<file path="src/rtl/uart_rx.sv">
// uart_rx: 16x-oversampled UART receiver; LSB-first frames of DBITS data and SBITS stop bits,
// delivered on dout with a one-cycle rx_done strobe and a stop-bit error flag.
module uart_rx #(
    parameter int DBITS = 8,
    parameter int SBITS = 1
) (
    input  logic             clk,
    input  logic             rst,
    input  logic             rx,
    input  logic             s_tick,
    output logic [DBITS-1:0] dout,
    output logic             rx_done,
    output logic             frame_err,
    output logic             rx_idle
);
    typedef enum logic [1:0] {IDLE, START, DATA, STOP} state_t;
    localparam logic [3:0] DLAST = 4'(DBITS - 1);
    localparam logic [3:0] SLAST = 4'(SBITS - 1);
    state_t state, state_n;
    logic rx_m, rx_s;
    logic [3:0] t, t_n, n, n_n;
    logic [DBITS-1:0] b, b_n, dout_n;
    logic ferr, ferr_n, done_n, fe_n;

    always_ff @(posedge clk) begin
        if (!rst) begin
            rx_m <= 1'b1;
            rx_s <= 1'b1;
            state <= IDLE;
            t <= '0;
            n <= '0;
            b <= '0;
            ferr <= 1'b0;
            dout <= '0;
            rx_done <= 1'b0;
            frame_err <= 1'b0;
        end else begin
            rx_m <= rx;
            rx_s <= rx_m;
            state <= state_n;
            t <= t_n;
            n <= n_n;
            b <= b_n;
            ferr <= ferr_n;
            dout <= dout_n;
            rx_done <= done_n;
            frame_err <= fe_n;
        end
    end

    assign rx_idle = state == IDLE;

    always_comb begin
        state_n = state;
        t_n = t;
        n_n = n;
        b_n = b;
        ferr_n = ferr;
        dout_n = dout;
        done_n = 1'b0;
        fe_n = frame_err;
        case (state)
            IDLE: if (!rx_s) begin
                state_n = START;
                t_n = '0;
                ferr_n = 1'b0;
            end
            START: if (s_tick) begin
                if (t == 4'd7) begin
                    state_n = rx_s ? IDLE : DATA;
                    t_n = '0;
                    n_n = '0;
                end else t_n = t + 4'd1;
            end
            DATA: if (s_tick) begin
                if (t == 4'd15) begin
                    b_n = {rx_s, b[DBITS-1:1]};
                    t_n = '0;
                    state_n = (n == DLAST) ? STOP : DATA;
                    n_n = (n == DLAST) ? 4'd0 : n + 4'd1;
                end else t_n = t + 4'd1;
            end
            STOP: if (s_tick) begin
                if (t == 4'd15) begin
                    // the error seen on this last stop sample must reach frame_err in the same frame
                    ferr_n = ferr | ~rx_s;
                    if (n == SLAST) begin
                        state_n = IDLE;
                        done_n = 1'b1;
                        dout_n = b;
                        fe_n = ferr_n;
                    end else begin
                        n_n = n + 4'd1;
                        t_n = '0;
                    end
                end else t_n = t + 4'd1;
            end
        endcase
    end
endmodule
</file>
<file path="config.mk">
export PLATFORM = ihp-sg13g2
export DESIGN_NAME = uart_rx
export DESIGN_NICKNAME = d
export VERILOG_FILES = /design/src/rtl/uart_rx.sv
export SDC_FILE = /design/constraint.sdc
export NUM_CORES = 1
export LEC_CHECK = 0
export ABC_AREA = 1
export BUFFER_PORTS_ARGS = -buffer_cell sg13g2_buf_2
export CAP_MARGIN = 40
export CORE_UTILIZATION = 62
export DETAILED_ROUTE_END_ITERATION = 8
export GPL_TIMING_DRIVEN = 0
export HOLD_SLACK_MARGIN = 0.12
export PLACE_DENSITY = 0.85
export SYNTH_ARGS = -nofsm -noshare
export SYNTH_HDL_FRONTEND = slang
export SYNTH_SLANG_ARGS = --single-unit
</file>
<file path="constraint.sdc">
create_clock -name clk -period 2.3 [get_ports clk]
set_input_delay 0.115 -clock clk [delete_from_list [all_inputs] [get_ports clk]]
set_output_delay 0.115 -clock clk [all_outputs]
set_load 0.02 [all_outputs]
</file>
; ---- After elaboration in Yosys (flattened, before gate mapping)
; Cells that the tools add are included.
[op_classes]
n_addsub = 2
muxes = 34
n_reduce_logical = 11
n_bitwise = 2
n_eq_ne = 16
[ops]
columns = operator, count
row1 = 2-to-1 mux 4 bit, 16
row2 = 2-to-1 mux 2 bit, 9
row3 = "!= test 2 bit, second input constant", 9
row4 = case mux 4 bit (4 select lines), 1
row5 = AND reduction 8 bit, 2
row6 = case mux 4 bit (3 select lines), 1
row7 = AND reduction 4 bit, 3
row8 = "adder 4 x 1 -> 4 bit, second input constant", 2
row9 = "== test 4 x 3 -> 1 bit, second input constant", 2
row10 = case mux 2 bit (4 select lines), 1
row11 = 2-to-1 mux 1 bit, 5
row12 = AND reduction 5 bit, 1
row13 = "== test 2 bit, second input constant", 2
row14 = "== test 4 bit, second input constant", 1
row15 = zero test 4 bit, 1
row16 = "!= test 3 bit, second input constant", 1
row17 = AND reduction 3 bit, 1
row18 = nonzero test 3 bit, 1
row19 = "== test 2 x 1 -> 1 bit, second input constant", 1
row20 = zero test 2 bit, 1
row21 = case mux 1 bit (2 select lines), 1
row22 = nonzero test 2 bit, 1
row23 = inverter 1 bit, 1
row24 = bitwise OR 1 bit, 1
[totals]
output_inout_bits = 11
wordCells = 75
regBits = 31

; ---- Depth between registers and ports, before layout
; Gate-level depths: netlist (run 1).
[logic_depth]
depth_word = 5
ltp_mapped = 11

; ---- Least setup slack after synthesis (run 1)
; Ideal clock, no wire load.
[synth_timing]
path_type = register to register
startpoint = register state[1]
endpoint = register state[0]
arrival_ps = 907
setup_ps = 120
path_buffers = 1
path_stages_with_launch = 10
path_slack_ps = 1273
period_less_slack_ps = 1027
cell_sequence = dfrbpq_1 > buf_8 > nor2_1 > nand2b_1 > nand2_1 > nand2_1 > nor2_1 > nand2_1 > nand2_1 > nor2b_1
[synth_via]
elab_chain_len = 3
[synth_rtl]
columns = item, line
row1 = from (decl), 19  ; state_t state, state_n;
row2 = from (signal assigned), 40  ; state <= state_n;
row3 = zero test 2 bit (*), -
row4 = via rx_idle, 14  ; output logic rx_idle
row5 = != test 2 bit (no line), -
row6 = AND reduction 8 bit (no line), -
; Mark *: on every way through the listed nets, which the timed path passes. The rest lies on a longest branch.
; A chain may end at the register's enable or synchronous reset.

; ---- Worst setup path after layout (run 1)
[layout_timing]
startpoint = register state[1]
endpoint = register dout[0]
[layout_via]
elab_chain_len = 2
[layout_rtl]
columns = item, line
row1 = == test 2 bit, 62  ; case (state)
row2 = AND reduction 4 bit (no line), -
row3 = to (signal assigned), 45  ; dout <= dout_n;
row4 = to (decl), 11  ; output logic [DBITS-1:0] dout,
; Every way passes these cells.

==> metrics.yaml, run 1 <==
remaining_global_route_overflow: 0
cts_made_buffers: 9
syn-instance-count: 186
setup_repair_after_global_routing_missed_its_margin: "no"
drive_gt1_share_pct: 15.45
setup-tns-final_ps: 0
cp.required_ps: 2400
status: "complete, no violations"
cts_sinks: 31
clock_slew_at_reported_path_ffs_ps: 50
timing.final.max_slew_violations: 0
die_height_um: 102.7
avgSynthCellArea_um2: 15.27
dp_hpwl_um: 3603
cts_max_path_buffers: 2
regArea_um2: 1519
tap-cell-count: 0
critical_path_arrival_ps: 1690
post-route-util_pct: 77.14
number_of_nets_in_the_layout: 251
routed-via-count: 1319
postSynthRegisterBits: 31
timing_hold_violations_final: 0
layout-area-overhead-vs-synth_pct: 17.32
placed_cells_incl_taps: 234
fillCellCount: 196
die_w_um: 102.7
fp-row-count: 17
finalCritPeriodShare_pct: 69.11
leakage_nw: 76.58
synth_cell_types: 21
detailedRoute.firstPassIterationCount: 4
route.detailed.drc: 0
ir_drop_v: 0.003476
routed_via_density: 5.362
synth-seq-area-share_pct: 53.48
timing.final.setup_violations: 0
first_global_vias: 1340
relSlewSlack_pct: 91.53
yosysWarnings: 1
finClkSkew_ps: 6.159
drv_fanout: 0
antenna_cells_inserted: 0
max_slew.worst_pin.slew_ps: 212.3
grt_start_max_net_pins: 9
final_routed_wire_length_divided_by_cell_count_um: 18.15
io_buf_count: 13
grt_pass1_wl_um: 7653
critPathCaptureType: "register"
multi_input_comb_area_um2: 1085
final_period_minus_worst_setup_slack_ps: 1590
critical_path.max_stage_delay_ps: 220
critical_path.cell_chain: "buf_8 > buf_1 > nand2_2 > inv_2 > nand3_1 > nor2_2 > buf_8 > buf_1 > o21ai_1 > a21oi_2"
timing.max_cap.violations: 0
worstHoldPathType: "in2reg"
pwr_density_cell_nw_per_um2: 293.7
ctsRootBufferMaster: "buf_2"
clock_tree.htree_level_count: 3
placeableCoreArea_um2: 4318
fmax_mhz: 629.1
critical_path.slowest_cell: "nor2_2"
drtIter0Drc: 73
design.die.area_um2: 10540
path_class: "reg2reg"
critPathLaunchType: "register"
fin_worst_hold_slack_ps: 230.3
ios: 15
antenna_found_initial: 0
totalWireLength_um: 4464
global_route.usage.total_pct: 6.548
floorplan.initialDensity_pct: 65.76
total_power_w: 0.0009784
tritoncts_clock_tree: "done"
area_of_the_mapped_netlist_um2: 2840
place.gp.congestion: 0.4699
final_cell_count_without_fillers: 246
drt.antenna.violating_nets: 0
worst-path-max-fanout: 8
worst_skew_pair.late_latency_ps: 220
[critical path, delay by kind of cell, from the launching register on]
| kind | cells | cell delay [ps] |
|---|---|---|
| AO/OA/AOI/OAI | 2 | 180 |
| buffers and inverters | 5 | 630 |
| flip-flops | 1 | 200 |
| AND/OR/NAND/NOR | 3 | 450 |
[layout by cell type, fill, tap and decap left out, types with 4 or more instances in the layout]
cell type	count
a21oi_1	23
nand2b_1	5
o21ai_1	22
tiehi	31
buf_1	7
nor2_1	15
nor2b_1	4
dfrbpq_1	31
nand2_1	31
nor2_2	4
inv_1	22
buf_2	22
nand3_1	10
[registers in the layout, summed over array words and instances (netlist names), 2 cells and up]
signal and count:
dout 8, b 8, state 2, t 4, n 4
[per-stage QoR]
step | instance area (µm²) | setup WS (ps)
detailed placement | 3211 | 702.0
global placement | 3175 | 1161
global route | 3331 | 565.4
floorplan | 3057 | 1273
CTS | 3331 | 691.7
finish | 3331 | 710.5
[power by group]
part | switching, W | internal, W
logic | 0.0000336 | 0.0000176
clock network | 0.000112 | 0.0000778
registers | 0.00000441 | 0.000733
total | 0.000150 | 0.000828
[routing by layer]
layer	GRT usage, %	wire length (µm)	vias to the layer above
Metal1	-	-	714
Metal2	18.28	2531	571
Metal3	9.175	1794	34
Metal4	0	139	0
Metal5	0	0	-
[cell families (layout without fill, tap and decap cells)]
family	Yosys count	in the layout	share of synthesized area, %
other	1	31	0.2556
AOI/OAI and AO/OA	47	47	15.40
DFF	31	31	53.48
and+or+nand+nor	78	78	22.81
buffers and inverters	29	59	8.051
[what timing repair did]
| action | in CTS | in global routing |
|---|---|---|
| hold buffers | 2 | 0 |
| endpoints found under the hold margin | 3 | 0 |
| setup buffers | 0 | 0 |
| gates resized for setup | 0 | 0 |
[final cells by class]
class	instances	area share [%]
buffer	6	2.996
tie	31	6.754
timing repair buffer	20	5.610
clock inverter	1	0.1634
clock buffer	9	2.451
sequential	31	45.59
multi-input combinational	125	32.57
inverter	23	3.867
[final timing paths]
check	startpoint	end	slack, ps	cells past startpoint
max	state[1]	dout[0]	710	10
min	s_tick	ferr	230	5
max reg2reg	state[1]	dout[0]	710	10
min reg2reg	rx_m	rx_s	270	1
[Yosys cell counts, drive strengths merged]
library cell | n | area share [%]
o21ai | 22 | 7.0
nand2 | 34 | 9.1
nor2 | 19 | 5.4
nor3 | 4 | 1.5
nand2b | 5 | 1.6
tiehi | 1 | 0.26
nand3b | 1 | 0.45
a21oi | 25 | 8.4
and2 | 1 | 0.32
dfrbpq | 31 | 53
inv | 23 | 4.5
nor2b | 4 | 1.3
nand3 | 10 | 3.2
buf | 6 | 3.5
No activity file was read; power rests on OpenSTA's default activity.
==> run 2: changes to the inputs <==
--- a/config.mk
+++ b/config.mk
@@ -8,11 +8,11 @@
 export ABC_AREA = 1
 export BUFFER_PORTS_ARGS = -buffer_cell sg13g2_buf_2
 export CAP_MARGIN = 40
-export CORE_UTILIZATION = 62
+export CORE_UTILIZATION = 58
 export DETAILED_ROUTE_END_ITERATION = 8
 export GPL_TIMING_DRIVEN = 0
 export HOLD_SLACK_MARGIN = 0.12
-export PLACE_DENSITY = 0.85
+export PLACE_DENSITY = 0.81
 export SYNTH_ARGS = -nofsm -noshare
 export SYNTH_HDL_FRONTEND = slang
 export SYNTH_SLANG_ARGS = --single-unit
==> constraint.sdc (replaced) <==
create_clock -name clk -period 1.5 [get_ports clk]
set_input_delay 0.075 -clock clk [delete_from_list [all_inputs] [get_ports clk]]
set_output_delay 0.075 -clock clk [all_outputs]
set_load 0.02 [all_outputs]
==> run 2 against run 1 <==
Against the previous run: fmax rose by 18%; non-clock buffer count rose by 1; wire length rose by 1.1%; core utilization fell by 5.6 points; hold slack got worse by 40 ps; design area rose by 1.7%; global-route usage barely moved; final cell count rose by 0.41%; critical path type unchanged; largest cell class unchanged; largest power group unchanged.
==> metrics.yaml, run 2 (synthesis results as in run 1) <==
ios: 15  # unchanged
fp-row-count: 18  # +1
relSlewSlack_pct: 91.87  # +0.34 points
critical_path.cell_chain: "nand2_2 > nor3_2 > nand2_2 > nor2_2 > buf_8 > buf_1 > o21ai_1 > a21oi_1"
drv_fanout: 0  # unchanged
final_routed_wire_length_divided_by_cell_count_um: 18.28  # +0.73%
cts_made_buffers: 9  # unchanged
timing_hold_violations_final: 0  # unchanged
antenna_found_initial: 0  # unchanged
worst-path-max-fanout: 8  # unchanged
dp_hpwl_um: 3473  # -3.6%
crit_path_frequent_cell: "nand2_2"
leakage_nw: 99.94  # +31%
placeableCoreArea_um2: 4736  # +9.7%
worstHoldPathType: "in2reg"
reg2reg_setup_slack_ps: 150  # -560 ps
setup_repair_after_global_routing_missed_its_margin: "no"
finalCritPeriodShare_pct: 89.89  # +21 points
tritoncts_clock_tree: "done"
routed-via-count: 1327  # +0.61%
die_w_um: 105.0  # +2.2%
die_height_um: 105.0  # +2.2%
fmax_mhz: 741.6  # +18%
tap-cell-count: 0  # unchanged
drt.antenna.violating_nets: 0  # unchanged
finClkSkew_ps: 4.195  # -1.964 ps
routed_via_density: 5.372  # +0.20%
detailedRoute.firstPassIterationCount: 4  # unchanged
number_of_nets_in_the_layout: 252  # +0.40%
pwr_density_cell_nw_per_um2: 478.1  # +63%
ctsRootBufferMaster: "buf_4"
worst_skew_pair.late_latency_ps: 210  # about the same
drive_gt1_share_pct: 15.79  # +0.34 points
remaining_global_route_overflow: 0  # unchanged
status: "complete, no violations"
clock_tree.htree_level_count: 3  # unchanged
critical_path_arrival_ps: 1440  # -250 ps
critPathBufInv: 2  # -3
grt_pass1_wl_um: 7855  # +2.6%
io_buf_count: 13  # unchanged
global_route.usage.total_pct: 6.521  # -0.027 points
registers_with_the_most_flip_flops: "b: 8 flops, dout: 8 flops"
timing.max_cap.violations: 0  # unchanged
crit_family: "simple AND/OR/NAND/NOR gates"
route.detailed.drc: 0  # unchanged
ir_drop_v: 0.004183  # +20%
layout.cells.most_common_list: "31 x nand2_1, 31 x dfrbpq_1, 31 x tiehi"
place.gp.congestion: 0.4707  # +0.17%
path_class: "reg2reg"
cts_max_path_buffers: 2  # unchanged
critPathCaptureType: "register"
timing.final.setup_violations: 0  # unchanged
layout-area-overhead-vs-synth_pct: 19.36
total_power_w: 0.001620  # +66%
timing.final.max_slew_violations: 0  # unchanged
drtIter0Drc: 54  # -26%
totalWireLength_um: 4515  # +1.1%
first_global_vias: 1366  # +1.9%
cts_sinks: 31  # unchanged
max_slew.worst_pin.slew_ps: 203.9  # -8.434 ps
final_period_minus_worst_setup_slack_ps: 1348  # -241.2 ps
critical_path.max_stage_delay_ps: 210  # about the same
critical_path.slowest_cell: "dfrbpq_1"
post-route-util_pct: 71.57  # -5.6 points
cp.required_ps: 1590  # -810 ps
floorplan.initialDensity_pct: 59.96  # -5.8 points
grt_start_max_net_pins: 9  # unchanged
critPathLaunchType: "register"
setup-tns-final_ps: 0  # unchanged
design.die.area_um2: 11020  # +4.5%
clock_slew_at_reported_path_ffs_ps: 40  # about the same
antenna_cells_inserted: 0  # unchanged
==> run 2: changes by cell type in the layout (fill, tap and decap cells not counted) <==
cell	change
buf_4	+9
buf_2	-8
==> run 2: final cells by class <==
class	instances	area, µm²
Sequential cell	31	1519
Multi-Input combinational cell	125	1085
Timing Repair Buffer	21	196.0
Fill cell	229	1346
Tie cell	31	225.0
Clock buffer	9	130.6
Inverter	23	128.8
Buffer	6	99.79
Clock inverter	1	5.443
==> run 2: path summary, 6_finish.rpt <==
path	from	cells after the start	to
worst min-delay path	s_tick	5	t[0]
worst max-delay path	t[0]	8	b[5]
worst max register to register	t[0]	8	b[5]
worst min register to register	rx_m	1	rx_s
==> run 2: layer usage <==
metal   GRT usage (%)  routed length, µm  part of all wire [%]
Metal2          17.74               2437                    54
Metal3          9.419               1929                    43
Metal5              0                  0                     0
Metal4              0                149                   3.3
==> run 2: tightest hold or removal path: stages <==
cell	delay, ps
buf_2	70
nand2_1	50
inv_1	50
a21oi_1	80
nor3_1	40
==> run 2: repair_timing <==
action	CTS	global route
setup buffers	1	0
endpoints found under the hold margin	4	0
pin swaps	1	0
gates resized for setup	0	1
hold buffers	2	0
endpoints found under the setup margin	4	5
==> run 2: through the flow <==
| step | std cells | instance area [µm²] | hold WS, ps | setup slack (ps) |
|---|---|---|---|---|
| global placement | 229 | 3175 | 236.4 | 360.5 |
| CTS | 247 | 3387 | 176.6 | 83.10 |
| finish | 247 | 3389 | 190.6 | 151.6 |
| floorplan | 216 | 3057 | 171.8 | 473.1 |
| global route | 247 | 3389 | 217.3 | 21.33 |
| detailed placement | 234 | 3211 | 255.9 | -49.78 |
==> run 2: power by group <==
part	internal (W)	switching (W)
Sequential	0.00113	0.00000673
Clock	0.000221	0.000187
Combinational	0.0000270	0.0000516
